## src/rtl/pipe_pkg.sv

```systemverilog
// Shared definitions for the pipeline-register family: occupancy encoding,
// the matching FSM state type, and the default MEM->WB payload widths.
package pipe_pkg;

  // Default payload widths at the MEM->WB boundary
  localparam int WB_DATA_W  = 64;
  localparam int WB_CTRL_W  = 2;
  localparam int REG_ADDR_W = 5;

  // Occupancy encoding; the FSM state is the occupancy itself
  localparam logic [1:0] CNT_EMPTY = 2'd0;
  localparam logic [1:0] CNT_ONE   = 2'd1;
  localparam logic [1:0] CNT_TWO   = 2'd2;

  typedef enum logic [1:0] {
    ST_EMPTY = CNT_EMPTY,
    ST_ONE   = CNT_ONE,
    ST_TWO   = CNT_TWO
  } occ_e;

endpackage

```

## src/rtl/pipe_slot.sv

```systemverilog
// One payload register (data, ctrl, rd) with a load enable and separate
// clear enables for the control bits and for the data/rd payload.
// Clears take priority over load.
module pipe_slot #(
  parameter int DATA_W = 64,
  parameter int CTRL_W = 2,
  parameter int ADDR_W = 5
) (
  input  logic              clk,
  input  logic              load,
  input  logic              clear_ctrl,
  input  logic              clear_payload,
  input  logic [DATA_W-1:0] d_data,
  input  logic [CTRL_W-1:0] d_ctrl,
  input  logic [ADDR_W-1:0] d_rd,
  output logic [DATA_W-1:0] q_data,
  output logic [CTRL_W-1:0] q_ctrl,
  output logic [ADDR_W-1:0] q_rd
);

  // Control bits: cleared on reset/flush, otherwise loaded on demand
  always_ff @(posedge clk) begin
    if (clear_ctrl) begin
      q_ctrl <= '0;
    end else if (load) begin
      q_ctrl <= d_ctrl;
    end
  end

  // Data and destination index: cleared only when asked, otherwise loaded
  always_ff @(posedge clk) begin
    if (clear_payload) begin
      q_data <= '0;
      q_rd   <= '0;
    end else if (load) begin
      q_data <= d_data;
      q_rd   <= d_rd;
    end
  end

endmodule

```

## src/rtl/wb_pipe_reg.sv

```systemverilog
// MEM->WB pipeline register with a valid/ready handshake and a two-entry
// skid buffer. Outputs always come from the main slot; the skid slot only
// catches the beat accepted in the cycle the consumer stalls.
//
// Handshake: a beat moves when valid and ready are both high at a rising
// edge (accept = in_valid_i & in_ready_o, pop = out_valid_o & out_ready_i).
// The producer may not assume anything about ready before that edge, and
// in_ready_o is a flop, so there is no combinational path from out_ready_i.
//
// count_o is the FSM state (occupancy) and doubles as the debug view.
module wb_pipe_reg
  import pipe_pkg::*;
#(
  parameter int DATA_W              = WB_DATA_W,
  parameter int CTRL_W              = WB_CTRL_W,
  parameter int ADDR_W              = REG_ADDR_W,
  parameter bit CLEAR_DATA_ON_FLUSH = 1'b0
) (
  input  logic              clk_i,
  input  logic              rst_i,
  input  logic              in_valid_i,
  output logic              in_ready_o,
  input  logic [DATA_W-1:0] in_data_i,
  input  logic [CTRL_W-1:0] in_ctrl_i,
  input  logic [ADDR_W-1:0] in_rd_i,
  input  logic              flush_i,
  output logic              out_valid_o,
  input  logic              out_ready_i,
  output logic [DATA_W-1:0] out_data_o,
  output logic [CTRL_W-1:0] out_ctrl_o,
  output logic [ADDR_W-1:0] out_rd_o,
  output logic [1:0]        count_o
);

  occ_e state_q, state_d;
  logic ready_q;
  logic accept, pop;
  logic main_load, main_from_skid, skid_load;
  logic clear_ctrl, clear_payload;

  logic [DATA_W-1:0] main_data, skid_data, main_d_data;
  logic [CTRL_W-1:0] main_ctrl, skid_ctrl, main_d_ctrl;
  logic [ADDR_W-1:0] main_rd, skid_rd, main_d_rd;

  assign accept      = in_valid_i & ready_q;
  assign out_valid_o = (state_q != ST_EMPTY);
  assign pop         = out_valid_o & out_ready_i;

  // Reset wipes everything; flush always drops ctrl and optionally payload
  assign clear_ctrl    = rst_i | flush_i;
  assign clear_payload = rst_i | (flush_i & CLEAR_DATA_ON_FLUSH);

  // Next-state and slot-load decode; flush overrides every transition
  always_comb begin
    state_d        = state_q;
    main_load      = 1'b0;
    main_from_skid = 1'b0;
    skid_load      = 1'b0;
    case (state_q)
      ST_EMPTY: begin
        if (accept) begin
          state_d   = ST_ONE;
          main_load = 1'b1;
        end
      end
      ST_ONE: begin
        if (accept && pop) begin
          main_load = 1'b1;
        end else if (accept) begin
          state_d   = ST_TWO;
          skid_load = 1'b1;
        end else if (pop) begin
          state_d = ST_EMPTY;
        end
      end
      ST_TWO: begin
        if (pop) begin
          state_d        = ST_ONE;
          main_load      = 1'b1;
          main_from_skid = 1'b1;
        end
      end
      default: state_d = ST_EMPTY;
    endcase
    if (flush_i) begin
      state_d   = ST_EMPTY;
      main_load = 1'b0;
      skid_load = 1'b0;
    end
  end

  // State register and registered ready (ready whenever not full next cycle)
  always_ff @(posedge clk_i) begin
    if (rst_i) begin
      state_q <= ST_EMPTY;
      ready_q <= 1'b1;
    end else begin
      state_q <= state_d;
      ready_q <= (state_d != ST_TWO);
    end
  end

  // Main slot refills from the skid entry first, keeping FIFO order
  always_comb begin
    main_d_data = in_data_i;
    main_d_ctrl = in_ctrl_i;
    main_d_rd   = in_rd_i;
    if (main_from_skid) begin
      main_d_data = skid_data;
      main_d_ctrl = skid_ctrl;
      main_d_rd   = skid_rd;
    end
  end

  pipe_slot #(
    .DATA_W (DATA_W),
    .CTRL_W (CTRL_W),
    .ADDR_W (ADDR_W)
  ) u_main (
    .clk           (clk_i),
    .load          (main_load),
    .clear_ctrl    (clear_ctrl),
    .clear_payload (clear_payload),
    .d_data        (main_d_data),
    .d_ctrl        (main_d_ctrl),
    .d_rd          (main_d_rd),
    .q_data        (main_data),
    .q_ctrl        (main_ctrl),
    .q_rd          (main_rd)
  );

  pipe_slot #(
    .DATA_W (DATA_W),
    .CTRL_W (CTRL_W),
    .ADDR_W (ADDR_W)
  ) u_skid (
    .clk           (clk_i),
    .load          (skid_load),
    .clear_ctrl    (clear_ctrl),
    .clear_payload (clear_payload),
    .d_data        (in_data_i),
    .d_ctrl        (in_ctrl_i),
    .d_rd          (in_rd_i),
    .q_data        (skid_data),
    .q_ctrl        (skid_ctrl),
    .q_rd          (skid_rd)
  );

  assign in_ready_o = ready_q;
  assign out_data_o = main_data;
  assign out_rd_o   = main_rd;
  // Bubbles never carry live control bits downstream
  assign out_ctrl_o = main_ctrl & {CTRL_W{out_valid_o}};
  assign count_o    = state_q;

endmodule

```

## config.mk

```make
export PLATFORM = asap7
export DESIGN_NAME = wb_pipe_reg
export DESIGN_NICKNAME = d
export VERILOG_FILES = /design/src/rtl/pipe_pkg.sv /design/src/rtl/pipe_slot.sv /design/src/rtl/wb_pipe_reg.sv
export SDC_FILE = /design/constraint.sdc
export NUM_CORES = 1
export LEC_CHECK = 0
export BUFFER_PORTS_ARGS = -buffer_cell BUFx4_ASAP7_75t_R
export CAP_MARGIN = 20
export CORE_ASPECT_RATIO = 0.7
export CORE_UTILIZATION = 53
export CORNER = WC
export CTS_BUF_LIST = BUFx8_ASAP7_75t_R
export CTS_CLUSTER_DIAMETER = 8
export DETAILED_ROUTE_END_ITERATION = 16
export HOLD_SLACK_MARGIN = 5.0
export PLACE_DENSITY = 0.83
export SETUP_SLACK_MARGIN = 5.0
export SLEW_MARGIN = 5
export SYNTH_ARGS = -nofsm -noshare
export SYNTH_HDL_FRONTEND = slang
export SYNTH_SLANG_ARGS = --single-unit
```

## constraint.sdc

```tcl
# times in ps, capacitances in fF
create_clock -name clk_i -period 406 [get_ports clk_i]
set_input_delay 40.6 -clock clk_i [delete_from_list [all_inputs] [get_ports clk_i]]
set_output_delay 40.6 -clock clk_i [all_outputs]
set_load 10 [all_outputs]
```

* Yosys cells after proc, flatten, opt, wreduce, memory -nomap -nowiden
Index checks and enable logic that the tools add are counted.
** Operators by class
- Eq/ne operators :: 3
- Multiplexer cells :: 19
- Bitwise logic cells :: 4
- Reduce and logical (&&, ||, !) cells :: 3
** Operator list (number)
- 64-bit 2-to-1 mux :: 1
- 2-bit 2-to-1 mux :: 7
- 1-bit 2-to-1 mux :: 8
- 2-bit one-hot mux with 3 select lines :: 1
- 5-bit 2-to-1 mux :: 1
- 1-bit one-hot mux with 3 select lines :: 1
- 1-bit AND :: 2
- 2-bit AND :: 1
- 2-bit by 1-bit equality test with 1-bit output, second input constant :: 1
- 2-bit equality test, second input constant :: 1
- 2-bit zero test :: 1
- 2-bit != test, second input constant :: 1
- 2-bit nonzero test :: 1
- 1-bit logical AND :: 1
- 1-bit bitwise OR :: 1
** Word-level totals
- Flip-flop bits (word level) :: 145
- Input bits :: 76
- Output and inout port bits :: 75
- Word-level logic and storage cells :: 37

* Longest topological paths before layout
Gate-level depths: netlist (run 1).
- Word-level depth :: 8
- Gate-level depth with buffers :: 8
- Depth with buffers taken out :: 4

* By module
From an unflattened synthesis (run 1), not the netlist that was laid out.
** Second synthesis, totals
- Cells, all modules :: 960
- Area, all modules :: 115.998 um2
** By module, submodules not included
- pipe_slot :: times used 2, cells each 379, area each 47.356 um2, sequential area each 20.704 um2
- wb_pipe_reg :: times used 1, cells each 202, area each 21.287 um2, sequential area each 0.875 um2

* Least setup slack after synthesis (run 1)
Ideal clock, no wire load.
- Kind :: reg-to-reg
- Start point :: register state_q[0], in the netlist count_o[0]
- End point :: register u_main.q_data[31]
- Setup time :: 30.0 ps
- Arrival :: 406.7 ps
- Data required time :: 376.0 ps
- Slack :: -30.6 ps
- Stages on the path, launching flop included :: 9
- Buffers on the path :: 4
- Period minus slack after synthesis :: 436.6 ps
- Path through :: DFFHQNx1 > BUFx3 > INVx2 > OR3x1 > AO21x1 > BUFx2 > BUFx6f > BUFx4f > OAI21x1
** Between the ends
- Cells in the longest elaborated chain, start to end :: 6
- Elaborated cells on any way between the ends :: 12
- Those cells by class :: eq/ne (2); mux (6); bitwise (1); reduce/logical (3)
** Ends and longest elaborated chain
- from (decl) :: line wb_pipe_reg.sv:35 : occ_e state_q, state_d;
- from (signal assigned) :: line wb_pipe_reg.sv:98 : state_q <= state_d;
- 2-bit nonzero test :: line wb_pipe_reg.sv:46 : assign out_valid_o = (state_q != ST_EMPTY);
- 1-bit AND :: line wb_pipe_reg.sv:47 : assign pop = out_valid_o & out_ready_i;
- 1-bit logical AND :: line wb_pipe_reg.sv:67 : if (accept && pop) begin
- 1-bit 2-to-1 mux :: line wb_pipe_reg.sv:67
- 1-bit one-hot mux with 3 select lines :: line wb_pipe_reg.sv:59 : case (state_q)
- 1-bit 2-to-1 mux :: line wb_pipe_reg.sv:85 : if (flush_i) begin
- to (signal assigned) :: line pipe_slot.sv:36 : q_data <= d_data;
- to (decl) :: line pipe_slot.sv:16 : output logic [DATA_W-1:0] q_data,
Parallel ways exist; a longest one is shown, timed or not.
A chain may end at the register's enable or synchronous reset.

* Worst setup path after layout (run 1)
- Start point :: register state_q[0], in the netlist count_o[0]
- End point :: register u_skid.q_data[43]
** Between the ends
- Cells in the longest elaborated chain, start to end :: 6
- Elaborated cells on any way between the ends :: 7
- Those cells by class :: eq/ne (1); mux (3); bitwise (1); reduce/logical (2)
** Ends and longest elaborated chain (line)
- 2-bit nonzero test :: wb_pipe_reg.sv:46
- 1-bit AND :: wb_pipe_reg.sv:47
- 1-bit logical AND :: wb_pipe_reg.sv:67
- 1-bit 2-to-1 mux :: wb_pipe_reg.sv:67
- 1-bit 2-to-1 mux (*) :: wb_pipe_reg.sv:59
- 1-bit 2-to-1 mux (*) :: wb_pipe_reg.sv:85
- to (signal assigned) :: pipe_slot.sv:36
- to (decl) :: pipe_slot.sv:16
Every way passes the cells marked *; elsewhere a longest branch is shown, timed or not.

==> summary.md, run 1 <==
| Metric | Value |
|---|---|
| Cell count after synthesis | `897` |
| Crit-path max FO | `64` |
| Net Count, Synth | `973` |
| Async S/R FF share, synth | `0%` |
| GR Layer Usage M3 | `18.2%` |
| Drt first pass iters | `4` |
| GRT Residual Overflow | `0` |
| H-tree depth | `4` |
| HP Class | `in2reg` |
| Drt wl/cell | `2.15 um` |
| Pwr dens | `6280 nW/um^2` |
| TNS Setup | `0 ps` |
| Hold path startpoint | `in_data_i[28]` |
| All-layer global routing usage | `10.1%` |
| Crit Path Category | `reg2reg` |
| Worst path arrival time | `472 ps` |
| FF-to-FF End | `u_skid.q_data[43]` |
| Remaining DRCs | `0` |
| 1st-iter DRT viols | `317` |
| WP buf/inv | `1` |
| M2 global-route usage | `25.0%` |
| Pre-CTS setup slack | `-4.08 ps` |
| Seq cells post-synth | `145` |
| Global-route wire length before repair | `3.56 mm` |
| TritonCTS Sinks | `145` |
| Die ar. | `271 sq um` |
| Mapped Area | `111 sq um` |
| Slew Viols, Final | `0` |
| CP peak stage delay | `84 ps` |
| TritonCTS clock tree | `built` |
| Status | `finished, final reports clean` |
| Clk_skew | `5.49 ps` |
| Crit share post-route | `99.7%` |
| Slowest CP cell | `OR5x1` |
| Relative slew slack | `31.2%` |
| CP required | `473 ps` |
| Row count | `44` |
| Ant. Diodes | `0` |
| Seq/Total Area, Yosys | `38.2%` |
| Skew-Pair Late Insertion Delay | `88 ps` |
| RSZ-0062 raised after global routing | `true` |
| Clock tree buffer depth | `2` |
| Clk slew on worst S/H paths | `26 ps` |
| Measured slew at the worst slew-check pin | `220 ps` |
| Worst vdd ir | `2.97 mV` |
| Final HPWL DP | `1.48 mm` |
| Commonest non-fill, non-tap cell in the layout | `BUFx4` |
| Final worst slack | `1.13 ps` |
| Period minus WS final | `405 ps` |
| Port Buf Inserts | `150` |
| Hold EP | `u_skid.q_data[28]` |
| Final hold vios | `0` |
| Share of cells above drive strength 1 | `38.5%` |
| Antenna Violating Nets Remaining | `0` |
| Synth Warn # | `1` |
| Crit path launch type | `register` |
| Final setup vio count | `0` |
| Most Crowded Layer GR | `M2` |
| Largest net degree at the start of global routing | `80` |
| Cell Chain, Critical Path | `OR2x2 > OR5x1 > BUFx12 > NAND2x1 > OA211x2` |
| Die W | `19.3 um` |
| Hold depth | `2` |
| Main synth FF type | `DFFHQNx1` |
| CP Capture Type | `register` |
| Total Wirelength | `2.23 mm` |
| Number of global-route vias before repair | `7260` |
| IO Count | `151` |
| Netlist cell types | `23` |
| # nets final | `1012` |
| Die Ht | `14.1 um` |
| CP delay by family, top | `simple AND/OR/NAND/NOR gates` |
| Via count | `7786` |
| Area growth from synthesis to layout | `11.5%` |
| Core ar. | `205 sq um` |
| Total chip power | `0.774 mW` |
| Max Cap Viol | `0` |
| Pleak | `1750 nW` |
| Grt M4 use | `3.87%` |
| Commonest cells after routing, fill and taps aside | `150 x BUFx4, 146 x INVx1, 145 x DFFHQNx1` |
| Syn Area/Cell | `0.123 sq um` |
| Root Driver | `BUFx8` |
| Initial Utilization | `54.0%` |
| Fmax | `2470 MHz` |
| Register-to-Register Path Depth | `5` |
| DP Cell Count | `1005` |
| R2R Path Start | `count_o[0]` |
| Final GP Congestion | `0.555` |
| Fin cells | `1036` |
| CTS buffer count | `17` |
| Flop2flop setup slack | `1 ps` |
| Via density | `7.52` |
## flip-flops by register name, indices dropped and copies added, names as in the netlist
| register | cells |
|---|---|
| u_main.q_data | 64 |
| u_skid.q_data | 64 |
| u_main.q_rd | 5 |
| u_skid.q_rd | 5 |
| count_o | 2 |
| u_main.q_ctrl | 2 |
| u_skid.q_ctrl | 2 |
| in_ready_o | 1 |
## synthesized netlist by cell type, types with 2 or more instances
library cell / instances / area share, %
AND2x2: 72 / 5.7
AND3x1: 2 / 0.16
AND5x1: 3 / 0.32
AO21x1: 3 / 0.24
AO221x1: 69 / 9.1
BUFx2: 65 / 4.3
BUFx3: 80 / 6.3
BUFx6f: 9 / 1.2
DFFHQNx1: 145 / 38
INVx1: 148 / 5.9
INVx2: 2 / 0.11
NAND2x1: 72 / 5.7
NOR2x1: 2 / 0.16
OA211x2: 73 / 7.7
OA21x2: 3 / 0.28
OAI21x1: 69 / 7.3
OR2x2: 2 / 0.16
OR4x1: 73 / 6.7
## worst register-to-register path: stages, from the launching register on
cell	delay, ps
DFFHQNx1	81
OR2x2	45
OR5x1	84
BUFx12	62
NAND2x1	68
OA211x2	44
## area by class of cell
type	count	area, sq um
well taps	88	2.57
clock inverters	7	0.583
flip-flops and latches	145	42.3
repair buffers	175	18.3
fillers	1036	81.4
clock buffers	24	4.20
multi-input cells	447	48.7
inverters	150	6.68
## worst max path at each step
stage	start	slack [ps]	end	cells past startpoint
global route	count_o[0]	-2	u_skid.q_data[43]	5
detailed placement	out_ready_i	-4	u_skid.q_data[31]	6
finish	count_o[0]	1	u_skid.q_data[43]	5
global placement	out_ready_i	3	u_skid.q_data[35]	6
CTS	count_o[0]	5	u_main.q_data[45]	6
floorplan	count_o[0]	-11	u_main.q_data[31]	8
## report_power, final
part	switching [mW]	internal, mW	total, mW
clock	0.122	0.162	0.284
sequential	0.00622	0.349	0.355
combinational	0.0763	0.0564	0.134
## per-stage QoR
| stage | area, sq um | utilization, % | hold slack (ps) |
|---|---|---|---|
| floorplan | 112 | - | 65.5 |
| global placement | 118 | 57.8 | 92.5 |
| detailed placement | 118 | 57.8 | 93.2 |
| CTS | 123 | 60.1 | 10.6 |
| global route | 123 | 60.2 | 7.83 |
| finish | 123 | 60.2 | 13.1 |
## logic make-up (layout without fill, tap and decap cells)
logic type             count (synthesis)  count (layout)  synth area share, %
AO/OA/AOI/OAI                        218             218                 24.7
buffers and inverters                305             356                 17.9
flip-flops                           145             145                 38.2
AND/OR/NAND/NOR                      229             229                 19.2
## repair_timing
action,CTS,global route
resized for setup,1,10
hold buffers,0,0
endpoints found under the setup margin,8,80
setup buffers,0,0
## layer usage
layer / up-vias / routed length [um]
M6: 0 / 0
M3: 546 / 982
M2: 4080 / 892
M1: 3066 / -
M5: 0 / 88
M4: 94 / 263
M7: - / 0
Power figures use the tool's default switching activity.
==> run 2, diff against run 1 <==
- clock period: 406 -> 350 ps (I/O delays scaled with it)
==> run 2 against run 1 <==
  * The flow now finishes with violations (negative setup slack)
  * Register-to-register slack worse by 50 ps
  * Design area increased by 13%
  * Setup slack worse by 50 ps
  * Clock skew grew 0.83 ps
  * Cell count rose by 12%
  * Fmax is 1.4% higher
  * Via count grew 8.8%
  * Clock-buffer cell count decreased by 4
  * Hold slack got worse by 3.1 ps
  * Total power is 16% higher
  * Largest cell class unchanged
  * Highest routed layer unchanged
==> summary.md, run 2 (synthesized netlist as in run 1, its figures left out) <==
| Metric | Value |
|---|---|
| Failing checks | `negative setup slack` |
| Register-to-Register Path Depth | `6` |
| Status | `complete, but fails checks` |
| Crit-path max FO | `28` |
| H-tree depth | `4` |
| Via count | `8473` |
| Worst path arrival time | `470 ps` |
| Antenna Violating Nets Remaining | `0` |
| Wl on M2 | `964 um` |
| Switch share | `27.5%` |
| Area growth from synthesis to layout | `26.0%` |
| Core ar. | `205 sq um` |
| CP required | `421 ps` |
| Drt first pass iters | `6` |
| 1st-iter DRT viols | `276` |
| Crit share post-route | `114%` |
| TritonCTS clock tree | `built` |
| FF-to-FF End | `u_skid.q_data[56]` |
| Clk_skew | `6.32 ps` |
| Fmax | `2500 MHz` |
| Switching pwr | `0.248 mW` |
| P_int | `0.651 mW` |
| Die W | `19.3 um` |
| DP Cell Count | `1024` |
| Ant. Diodes | `0` |
| Flop pwr share | `45.8%` |
| Global-route wire length before repair | `3.80 mm` |
| Final worst slack | `-49.4 ps` |
| Hold slack | `9.99 ps` |
| Commonest non-fill, non-tap cell in the layout | `INVx1` |
| Clk slew on worst S/H paths | `23 ps` |
| Port Buf Inserts | `150` |
| TritonCTS Sinks | `145` |
| Pwr dens | `6470 nW/um^2` |
| Crit Path Category | `reg2reg` |
| Pleak | `2150 nW` |
| Flop2flop setup slack | `-49 ps` |
| # nets final | `1132` |
| M3 wire len | `1.20 mm` |
| Root Driver | `BUFx8` |
| Crit path launch type | `register` |
| Skew-Pair Late Insertion Delay | `91 ps` |
| Remaining DRCs | `0` |
| Pre-CTS setup slack | `-41.6 ps` |
| CP delay by family, top | `simple AND/OR/NAND/NOR gates` |
| Drt wl/cell | `2.22 um` |
| Measured slew at the worst slew-check pin | `168 ps` |
| IO Count | `151` |
| Final HPWL DP | `1.51 mm` |
| Share of cells above drive strength 1 | `47.0%` |
| Cell Chain, Critical Path | `OR2x2 > OR5x1 > BUFx3 > BUFx10 > NAND2x1 > OA211x2` |
| Final setup vio count | `146` |
| DP Area | `120 sq um` |
| Logic pwr share | `20.6%` |
| CP Capture Type | `register` |
| RSZ-0062 raised after global routing | `true` |
| Initial Utilization | `54.0%` |
| Largest regs | `u_main.q_data: 64 flops, u_skid.q_data: 64 flops` |
| Total chip power | `0.901 mW` |
| All-layer global routing usage | `11.1%` |
| M4 WL | `323 um` |
| Slowest CP cell | `DFFHQNx1` |
| WP buf/inv | `2` |
| Hold depth | `2` |
| Post-route cell area | `139 sq um` |
| Final GP Congestion | `0.525` |
| Clock tree buffer depth | `2` |
| Die Ht | `14.1 um` |
| Largest net degree at the start of global routing | `59` |
| Hold path startpoint | `in_ctrl_i[0]` |
| Clock power frac | `33.6%` |
| Die ar. | `271 sq um` |
| GRT Residual Overflow | `0` |
| HP Class | `in2reg` |
| Slew Viols, Final | `0` |
| Final hold vios | `0` |
| Worst vdd ir | `2.58 mV` |
| Max Cap Viol | `0` |
| Total Wirelength | `2.57 mm` |
| R2R Path Start | `count_o[0]` |
| Period minus WS final | `399 ps` |
| CTS buffer count | `17` |
| Commonest cells after routing, fill and taps aside | `148 x INVx1, 146 x BUFx4, 145 x DFFHQNx1` |
| Number of global-route vias before repair | `7551` |
| Relative slew slack | `47.4%` |
| Row count | `44` |
| Fin cells | `1156` |
| Via density | `7.33` |
| Hold EP | `u_skid.q_ctrl[0]` |
| CP peak stage delay | `87 ps` |
run 2: cell types whose count changed in the layout (fill, tap and decap cells not counted), sizes merged:
cell	change
BUF	+115
INV	+4
AND5	+1
run 2: power groups by stage:
stage | clock [mW] | combinational (mW) | sequential, mW
final | 0.303 | 0.186 | 0.412
after global routing | 0.318 | 0.192 | 0.413
after CTS | 0.305 | 0.173 | 0.412
after detailed placement | 0 | 0.157 | 0.425
after global placement | 0 | 0.156 | 0.425
after floorplan | 0 | 0.116 | 0.424
run 2: worst max-delay path by stage:
stage	start	cells past startpoint	end	slack, ps
3_5_place_dp	count_o[0]	6	u_main.q_data[25]	-42
5_1_grt	count_o[0]	6	u_skid.q_data[56]	-60
3_3_place_gp	count_o[0]	6	u_main.q_data[19]	-35
4_1_cts	count_o[0]	6	u_skid.q_data[63]	-31
6_report	count_o[0]	6	u_skid.q_data[56]	-49
2_1_floorplan	count_o[0]	8	u_skid.q_ctrl[0]	-60
run 2: metrics by stage:
stage | utilization (%) | TNS (ps)
after floorplan | - | -5896
after global placement | 58.9 | -3946
after detailed placement | 58.9 | -4466
after CTS | 64.2 | -3599
after global routing | 68.1 | -6148
final | 68.1 | -4896
run 2: worst register-to-register path, stage delays in order (launching register included):
cell and delay (ps):
DFFHQNx1 87, OR2x2 47, OR5x1 79, BUFx3 47
BUFx10 51, NAND2x1 26, OA211x2 42
run 2: repair_timing:
item | in CTS | in global routing
gates resized for setup | 76 | 56
endpoints found under the hold margin | 16 | 50
pin swaps | 22 | 79
endpoints found under the setup margin | 149 | 149
hold buffers | 16 | 50
cloned | 17 | 5
setup buffers | 7 | 6
run 2: routing by layer:
layer	vias up	part of all wire (%)	global-route usage (%)
M1	3310	-	-
M2	4457	37	27.0
M3	608	47	20.0
M4	98	13	4.12
M5	0	3.2	3.13
M6	0	0	0
M7	-	0	0
run 2: layout make-up:
cell class              count  area (sq um)
clock buffers              20          3.50
clock inverters            11         0.787
fillers                   966          65.3
inverters                 150          6.72
multi-input cells         448          50.1
flip-flops and latches    145          42.3
well taps                  88          2.57
repair buffers            294          33.3
==> run 3, diff against run 2 <==
- CORE_UTILIZATION: 53 -> 58
- PLACE_DENSITY: 0.83 -> 0.86
- clock period: 350 -> 450 ps (I/O delays scaled with it)
==> run 3 against run 2 <==
  * The run now ends clean
  * Sequential power down 22%
  * Clock power down 25%
  * Cell count down 11%
  * Critical path depth unchanged
  * Utilization down 3.1 points
  * Highest routed layer unchanged
==> summary.md, run 3 (synthesized netlist as in run 1, its figures left out) <==
| Metric | Value |
|---|---|
| Largest net degree at the start of global routing | `90` |
| Period minus WS final | `422 ps` |
| H-tree depth | `4` |
| Cell Chain, Critical Path | `BUFx2 > NOR2x1 > OR4x1 > AO21x2 > BUFx6f > OAI21x1` |
| 1st-iter DRT viols | `247` |
| Hold slack | `16.5 ps` |
| Measured slew at the worst slew-check pin | `266 ps` |
| GRT Residual Overflow | `0` |
| Ant. Diodes | `0` |
| Share of cells above drive strength 1 | `37.7%` |
| Slew Viols, Final | `0` |
| Die W | `18.5 um` |
| Root Driver | `BUFx8` |
| Fmax | `2370 MHz` |
| CP delay by family, top | `buffers and inverters` |
| Remaining DRCs | `0` |
| Crit Path Category | `reg2reg` |
| Crit-path max FO | `37` |
| Clk_skew | `6.54 ps` |
| Number of global-route vias before repair | `7084` |
| TNS Setup | `0 ps` |
| Hold buffers post-CTS | `0` |
| TritonCTS clock tree | `built` |
| Core ar. | `187 sq um` |
| Area growth from synthesis to layout | `9.84%` |
| Grt M4 use | `3.61%` |
| M2 global-route usage | `24.6%` |
| IO Count | `151` |
| Largest regs | `u_main.q_data: 64 flops, u_skid.q_data: 64 flops` |
| Crit path launch type | `register` |
| Port Buf Inserts | `150` |
| Global-route wire length before repair | `3.40 mm` |
| Clk slew on worst S/H paths | `26 ps` |
| Pleak | `1700 nW` |
| CP required | `512 ps` |
| Final HPWL DP | `1.40 mm` |
| GR Layer Usage M3 | `19.2%` |
| Antenna Violating Nets Remaining | `0` |
| End-of-flow core utilization | `65.0%` |
| CP Capture Type | `register` |
| Relative slew slack | `16.9%` |
| Commonest non-fill, non-tap cell in the layout | `BUFx4` |
| CTS buffer count | `17` |
| All-layer global routing usage | `10.4%` |
| RSZ-0062 raised after global routing | `false` |
| TritonCTS Sinks | `145` |
| Die ar. | `251 sq um` |
| Initial Utilization | `59.2%` |
| Final hold vios | `0` |
| Max Cap Viol | `0` |
| Status | `finished, final reports clean` |
| Clock tree buffer depth | `2` |
| Slowest CP cell | `DFFHQNx1` |
| Commonest cells after routing, fill and taps aside | `150 x BUFx4, 148 x INVx1, 145 x DFFHQNx1` |
| Drt first pass iters | `4` |
| Post-CTS setup buffer count | `0` |
| Via density | `7.57` |
| Pwr dens | `5500 nW/um^2` |
| Final GP Congestion | `0.538` |
| Drt wl/cell | `2.09 um` |
| Total Wirelength | `2.15 mm` |
| Die Ht | `13.6 um` |
| Final setup vio count | `0` |
| Via count | `7783` |
| Total chip power | `0.668 mW` |
| Flop2flop setup slack | `28 ps` |
| HP Class | `in2reg` |
| Worst path arrival time | `484 ps` |
| Number of gates resized after cts | `0` |
| Worst vdd ir | `3.96 mV` |
| WP buf/inv | `2` |
| Row count | `42` |
| Crit share post-route | `93.7%` |
| CP peak stage delay | `80 ps` |
| # nets final | `1007` |
| Skew-Pair Late Insertion Delay | `91 ps` |
| Most Crowded Layer GR | `M2` |
[run 3: changes by cell type in the layout (fill, tap and decap cells not counted), moves of 2 or more]
cell / delta
BUFx2: -67
INVx2: +3
NAND2x2: -18
NAND2x1: +18
BUFx12f: -23
BUFx8: -4
BUFx4f: -2
BUFx3: -6
BUFx6f: -26
AND5x2: -2
BUFx4: +4
[run 3: worst paths after layout]
kind                          from                 to  cells past startpoint
setup reg to reg        count_o[0]  u_main.q_data[56]                      6
hold reg to reg   u_main.q_data[1]   u_main.q_data[1]                      2
setup / recovery        count_o[0]  u_main.q_data[56]                      6
hold / removal       in_data_i[30]  u_skid.q_data[30]                      2
[run 3: layer usage]
metal / wire length, um / up-vias
M1: - / 3057
M2: 811 / 4056
M3: 977 / 563
M4: 259 / 107
M5: 105 / 0
M6: 0 / 0
M7: 0 / -
[run 3: final cells by class]
cell class              count  area [sq um]
clock buffers              17          2.97
clock inverters            15          1.15
fillers                   945          65.3
inverters                 150          6.60
multi-input cells         447          48.5
flip-flops and latches    145          42.3
well taps                  84          2.45
repair buffers            170          17.4
[run 3: metrics by stage]
| stage | cell area, sq um | worst slack (ps) | instances |
|---|---|---|---|
| 2_1_floorplan | 111 | 13.4 | 897 |
| 3_3_place_gp | 117 | 41.0 | 996 |
| 3_5_place_dp | 117 | 35.4 | 996 |
| 4_1_cts | 121 | 40.6 | 1028 |
| 5_1_grt | 121 | 25.9 | 1028 |
| 6_report | 121 | 28.2 | 1028 |
[run 3: report_power, final]
group | total, mW | internal, mW | leakage, nW | switching (mW)
clock network | 0.228 | 0.111 | 73.4 | 0.117
registers | 0.320 | 0.315 | 376 | 0.00541
logic | 0.120 | 0.0503 | 1250 | 0.0685
total | 0.668 | 0.475 | 1700 | 0.191
